===== config.mk =====
export PLATFORM = asap7
export DESIGN_NAME = count_checker_sat_cnt
export DESIGN_NICKNAME = d
export VERILOG_FILES = /design/src/rtl/count_checker_sat_cnt.sv
export SDC_FILE = /design/constraint.sdc
export NUM_CORES = 1
export LEC_CHECK = 0
export BUFFER_PORTS_ARGS = -buffer_cell BUFx2_ASAP7_75t_R
export CELL_PAD_IN_SITES_DETAIL_PLACEMENT = 1
export CELL_PAD_IN_SITES_GLOBAL_PLACEMENT = 1
export CORE_AREA = 1.2 1.2 5.3 5.5
export CORNER = TC
export CTS_BUF_LIST = BUFx4_ASAP7_75t_R
export CTS_CLUSTER_DIAMETER = 20
export DETAILED_ROUTE_END_ITERATION = 6
export DIE_AREA = 0 0 6.5 6.7
export PLACE_DENSITY = 0.79
export SLEW_MARGIN = 15
export SYNTH_ARGS = -nofsm -noshare
export SYNTH_HDL_FRONTEND = slang
export SYNTH_SLANG_ARGS = --single-unit

===== constraint.sdc =====
# times in ps, capacitances in fF
create_clock -name clk -period 581 [get_ports clk]
set_input_delay 29.05 -clock clk [delete_from_list [all_inputs] [get_ports clk]]
set_output_delay 29.05 -clock clk [all_outputs]
set_load 2 [all_outputs]

===== src/rtl/count_checker_sat_cnt.sv =====
// 8-bit up counter with synchronous clear and saturation at 8'hFF.
// Clear takes priority over a simultaneous increment.
module count_checker_sat_cnt (
  input  logic       clk,
  input  logic       rst_n,
  input  logic       clr,
  input  logic       inc,
  output logic [7:0] count
);

  always_ff @(posedge clk or negedge rst_n) begin
    if (!rst_n) begin
      count <= 8'h00;
    end else if (clr) begin
      count <= 8'h00;
    end else if (inc && (count != 8'hFF)) begin
      count <= count + 8'd1;
    end
  end

endmodule


# ---- After elaboration in Yosys (flattened, before gate mapping)
# Index checks and enable logic that the tools add are counted.
dict set report word_totals {
  reg_bits 8
}
dict set report classes {
  addsub 1
  n_reduce_logical 2
  eq_ne 1
  n_mux 2
}
# op count
set op_table {}
lappend op_table {{$mux 8} 2}
lappend op_table {{$add 8x1->8 const B} 1}
lappend op_table {{$ne 8x8->1 const B} 1}
lappend op_table {{$reduce_bool 2->1} 1}
lappend op_table {{$logic_and 1x1->1} 1}

# ---- Longest topological paths before layout
# Gate-level depths: netlist of the first run.
dict set report logic_depth {
  word_depth 4
  ltp_mapped 5
  ltp_nobuf 4
}

# ---- Worst setup path after synthesis of the first run
# No wires, ideal clock.
dict set report synth_timing {
  path_type {register to register}
  start {register count[6]}
  end {register count[1]}
  required_ps 562.4
  t_arrival_ps 200.3
  synth_period_minus_slack_ps 218.8
  n_path_buf 0
  path_stages_with_launch 5
  setup_slack_ps 362.2
  cell_sequence {DFFASRHQNx1 > OR5x1 > OA211x2 > OR3x1 > INVx2}
}
dict set report synth_between {
  elab_chain_len 3
}
# element line
set synth_rtl {}
lappend synth_rtl {{start: declaration} 8} ;# output logic [7:0] count
lappend synth_rtl {{start signal: assignment} 17} ;# count <= count + 8'd1;
lappend synth_rtl {{$ne 8x8->1} 16} ;# end else if (inc && (count != 8'hFF)) begin
lappend synth_rtl {{$logic_and 1x1->1} 16}
lappend synth_rtl {{$reduce_bool 2->1 (no line)} -}
# No other way between the ends.
# A chain may end at the register's enable or synchronous reset.

# ---- Worst setup path in the final report of the first run
# Ends and elaborated chain as after synthesis.

==> results_dict.tcl, run 1 <==
set metrics [dict create \
    wl_um 136 \
    port_buffers 11 \
    finalClockSkew_ps 1.00 \
    synth-main-ff-cell "DFFASRHQNx1" \
    timing.fmax_mhz 4410 \
    finalHoldViolations 0 \
    io_pins 12 \
    clock_latency_ps 46 \
    drc 0 \
    ys_seq_area_share_pct 45.5 \
    grt_first_pass_wirelength_um 237 \
    min_path_type "in -> reg" \
    synthAdderAreaFrac_pct 0 \
    swShare_pct 29.1 \
    synth_compound_gate_area_share_pct 20.8 \
    fin_tns_setup_ps 0 \
    ys_types 22 \
    crit_path_start_kind "flip-flop" \
    fp.coreArea_um2 16.4 \
    fillers 131 \
    yosys.area_share.simple_pct 21.0 \
    hp-start "clr" \
    r2r-start "count[6]" \
    ys_top_cells_by_count "INVx1 (11), DFFASRHQNx1 (8), AOI211x1 (3), OA211x2 (3), OR3x1 (3)" \
    initial_utilization_pct 40.6 \
    drtAntennaViolNets 0 \
    slew_headroom_pct 76.5 \
    period_needed_ps 227 \
    fp.dieH_um 6.70 \
    multi_input_area_um2 2.96 \
    clkSinkCount 8 \
    clkPwrFrac_pct 51.2 \
    leakage_nw 5.95 \
    worst_slew_pin_slew_ps 75.2 \
    drive_above_1_share_pct 34.8 \
    power_density_nw_per_um2 3190 \
    maxCapViolCount 0 \
    root_buffer "BUFx4" \
    run_status "finished, final reports clean" \
    p_sw_uw 8.37 \
    grt_max_degree 9 \
    synth_top_area_cell "DFFASRHQNx1" \
    critPathCaptureType "flip-flop" \
    critPathMaxFanout 5 \
    synth_xor_area_share_pct 2.63 \
    largest_register_ff_count 8 \
    synth_comb_area_leader "simple AND/OR/NAND/NOR gates" \
    p_comb_share_pct 12.0 \
    track_usage_pct 4.57 \
    crit_type "reg -> reg" \
    syn_area_um2 6.66 \
    clk_path_buf_depth 2 \
    p_total_uw 28.8 \
    grt_pass1_vias 526 \
    drt_first_pass_iters 2 \
    drt-wirelength-per-cell_um 1.37 \
    yosysWarningCount 1 \
    synth_top_area_share_pct 45.5 \
    cts_made_buffers 3 \
    drv_slew 0 \
    critPathLaunch "count[6]" \
    synthCells 47 \
    setup_violations 0 \
    avgSynthCellArea_um2 0.142 \
    fp-row-count 15 \
    die_width_um 6.50 \
    internal_power_uw 20.4 \
    p_seq_share_pct 36.9 \
    rsz0062_at_grt "false" \
    antenna_cells 0 \
    peakVddDrop_v 0.000680 \
    nNetsFinal 75 \
    seqCellArea_um2 3.03 \
    reg_top3 "count x8" \
    die-area_um2 43.6 \
    cts_tree "built" \
    drt-vias-per-instance 5.00 \
    dr_total_vias 495 \
    synth.area.top_cells "DFFASRHQNx1 (46%), AOI211x1 (7.9%), INVx1 (7.2%), OA211x2 (5.3%), NOR3x2 (4.4%)" \
    drt_iter0_markers 21 \
    place_congestion 0.458 \
    arrival_ps 256 \
    yosysMostFrequentCell "INVx1" \
    global_route.overflow_total 0 \
    hpwl_um 109 \
    clkTransAtPathRegs_ps 13 \
    regMostFlops "count" \
    yosys_register_bits 8 \
    cp_data_required_time_ps 611 \
    async_flop_share_pct 100 \
    htree_levels 1 \
    fin_crit_sh_pct 39.1 \
    area_growth_pct 35.2 \
]
[what timing repair did]
action	in CTS	in global routing
setup buffers	0	0
hold buffers	2	0
endpoints found under the setup margin	0	0
resized for setup	0	0
hold endpoints to repair	8	0
[stage by stage]
stage / utilization (%) / area (um^2) / std cells / setup WS (ps) / hold slack, ps
2_1_floorplan: - / 6.97 / 54 / 362 / 7.89
3_3_place_gp: 52.2 / 8.56 / 94 / 358 / 29.8
3_5_place_dp: 52.2 / 8.56 / 94 / 355 / 30.0
4_1_cts: 54.9 / 9.01 / 99 / 354 / 0.799
5_1_grt: 54.9 / 9.01 / 99 / 346 / 0.908
6_report: 54.9 / 9.01 / 99 / 354 / 0.637
[power groups by stage]
stage | sequential [mW] | combinational, mW | clock (mW)
floorplan | 0.0104 | 0.00233 | 0
global placement | 0.0108 | 0.00318 | 0
detailed placement | 0.0108 | 0.00321 | 0
CTS | 0.0106 | 0.00345 | 0.0149
global route | 0.0107 | 0.00374 | 0.0156
finish | 0.0106 | 0.00344 | 0.0147
[cells in the final DEF (no fill, tap or decap)]
cell type	instances
AND3x1	1
INVx2	1
NAND2x1	1
BUFx2	13
OA211x2	3
XNOR2x1	1
NOR3x2	1
AOI21x1	1
AOI211x1	3
OAI21x1	1
AO21x1	2
TIEHIx1	8
OR5x1	1
INVx1	11
OR4x1	1
AND2x2	1
DFFASRHQNx1	8
NOR2x1	2
OA21x2	1
AND4x1	1
OR3x1	3
OR2x2	1
BUFx4	3
[routing by layer]
metal | vias to the layer above | GRT usage [%] | wire [um]
M1 | 190 | - | -
M2 | 264 | 8.64 | 51
M3 | 31 | 9.30 | 66
M4 | 10 | 2.23 | 12
M5 | 0 | 2.26 | 6
M6 | 0 | 0 | 0
M7 | - | 0 | 0
[logic make-up after synthesis]
logic type | after synthesis
AO/OA/AOI/OAI | 11
XOR/XNOR | 1
flip-flops | 8
other | 1
buffers and inverters | 13
AND/OR/NAND/NOR | 13
[worst paths after layout]
kind,to,slack [ps],cells after the start
max,count[1],354,4
min,count[7],0.6,2
max in group asynchronous,count[3],557,3
min in group asynchronous,count[1],12,3
min reg2reg,count[7],63,1
max reg2reg,count[1],354,4
[cell type report]
| type | instances | share of cell area, % |
|---|---|---|
| inverter | 12 | 5.99 |
| timing repair buffer | 13 | 10.5 |
| sequential | 8 | 33.7 |
| multi-input combinational | 25 | 32.8 |
| clock buffer | 3 | 3.40 |
| tie | 8 | 3.88 |
| tap | 30 | 9.71 |
[worst max-delay path: stages (launching register included)]
cell	delay, ps
DFFASRHQNx1	75
OR5x1	59
OA211x2	36
OR3x1	32
INVx2	8
No activity file was read; power rests on OpenSTA's default activity.
==> inputs of run 2 (changes only) <==
Settings changed: CORE_AREA 1.2 1.2 5.3 5.5 to unset, CORE_MARGIN set to 1.2, CORE_UTILIZATION set to 38, DIE_AREA 0 0 6.5 6.7 to unset, PLACE_DENSITY 0.79 to 0.78.
Clock period 581 ps to 195 ps, I/O delays scaled along.
==> run 2 against run 1 <==
- the run now ends with negative setup slack unresolved
- register-to-register slack worse by 370 ps
- routed wire length grew 24%
- critical path type unchanged
- clock skew increased by 0.53 ps
- via count is 17% higher
- die area down 0.37%
- setup slack got worse by 370 ps
- highest routed layer unchanged
==> results_dict.tcl, run 2 (synthesis results as in run 1) <==
set metrics [dict create \
    grt_first_pass_wirelength_um 267 \
    dr_total_vias 581 \
    seqCellArea_um2 3.03 \
    port_buffers 11 \
    timing.fmax_mhz 4800 \
    crit_path_start_kind "flip-flop" \
    track_usage_pct 5.15 \
    drt_iter0_markers 2 \
    finalClockSkew_ps 1.54 \
    min_path_type "in -> reg" \
    cts_tree "built" \
    r2r-start "count[3]" \
    critPathMaxFanout 3 \
    clkSinkCount 8 \
    fp.coreArea_um2 15.5 \
    violations "negative setup slack" \
    clk_path_buf_depth 2 \
    leakage_nw 8.35 \
    clock_latency_ps 46 \
    finalHoldViolations 0 \
    nNetsFinal 89 \
    holdPathEnd "count[1]" \
    drv_slew 0 \
    reg_top3 "count x8" \
    place_congestion 0.482 \
    reg2reg_depth 4 \
    area_growth_pct 53.2 \
    drt_first_pass_iters 2 \
    fp.dieH_um 6.59 \
    slew_headroom_pct 85.6 \
    worst_slew_pin_slew_ps 46.2 \
    final_common_cell "BUFx2" \
    maxCapViolCount 0 \
    hold_slack_ps 7.18 \
    rsz0062_at_grt "true" \
    p_total_uw 89.6 \
    drt-vias-per-instance 5.23 \
    run_status "finished with violations" \
    die-area_um2 43.4 \
    antenna_cells 0 \
    crit_type "reg -> reg" \
    grt_max_degree 9 \
    multi_input_area_um2 3.03 \
    fp-row-count 14 \
    r2r_slack_ps -13 \
    fin_crit_sh_pct 107 \
    die_width_um 6.59 \
    cp_data_required_time_ps 225 \
    critPathCaptureType "flip-flop" \
    drtAntennaViolNets 0 \
    htree_levels 1 \
    global_route.overflow_total 0 \
    power_density_nw_per_um2 8780 \
    drive_above_1_share_pct 48.2 \
    cts_made_buffers 3 \
    regMostFlops "count" \
    r2r_end "count[1]" \
    wl_um 169 \
    grt_pass1_vias 582 \
    io_pins 12 \
    hp-start "clr" \
    arrival_ps 239 \
    largest_register_ff_count 8 \
    drc 0 \
    clkTransAtPathRegs_ps 13 \
    hpwl_um 123 \
    fin_ws_ps -13.2 \
    fillers 130 \
    peakVddDrop_v 0.00280 \
    final_cell_mix "BUFx2 (16), INVx1 (11), BUFx3 (11)" \
    initial_utilization_pct 43.0 \
    root_buffer "BUFx4" \
    whs_path_depth 4 \
    period_needed_ps 208 \
    setup_violations 4 \
    drt-wirelength-per-cell_um 1.52 \
]
==> run 2: where the power goes <==
group          switching (mW)  internal, mW  total (mW)
Clock                  0.0167        0.0275      0.0442
Sequential            0.00132        0.0292      0.0306
Combinational         0.00824       0.00655      0.0148
==> run 2: metrics by stage <==
step	area (um^2)	cells	util (%)	worst slack (ps)	TNS [ps]
after floorplan	7.03	54	-	-20.2	-45.3
after global placement	9.35	101	60.2	-9.54	-22.9
after detailed placement	9.35	101	60.2	-10.8	-26.6
after CTS	10.1	110	65.1	-12.4	-21.9
after global routing	10.2	111	65.8	-18.5	-45.5
final	10.2	111	65.8	-13.2	-23.9
==> run 2: worst max path at each step <==
stage               slack (ps)       end     start
floorplan                  -20  count[1]  count[3]
global placement           -10  count[1]  count[0]
detailed placement         -11  count[1]  count[3]
CTS                        -12  count[1]  count[3]
global route               -18  count[1]  count[3]
finish                     -13  count[1]  count[3]
==> run 2: repair_timing <==
| item | CTS | global route |
|---|---|---|
| hold endpoints to repair | 12 | 0 |
| pin swaps | 1 | 3 |
| hold buffers | 5 | 0 |
| setup buffers | 1 | 1 |
| endpoints found under the setup margin | 2 | 6 |
| resized for setup | 0 | 1 |
==> run 2: critical path, cell delays in order, from the launching register on <==
cell and delay [ps]:
DFFASRHQNx1 61, OR5x1 57, OA211x2 36, OR3x1 30
INVx2 8
==> run 2: final cells by class <==
type                       count  area share, %
tie                            8           3.43
sequential                     8           29.7
timing repair buffer          27           20.9
tap                           28           8.00
inverter                      12           5.29
clock buffer                   3           3.00
multi-input combinational     25           29.7
==> run 2: routing by layer <==
layer  track usage [%]  vias to the layer above  wire, um
M1                   -                      218         -
M2                10.7                      316        62
M3                9.66                       35        83
M4                1.68                       12        13
M5                3.35                        0        10
M6                   0                        0         0
M7                   0                        -         0
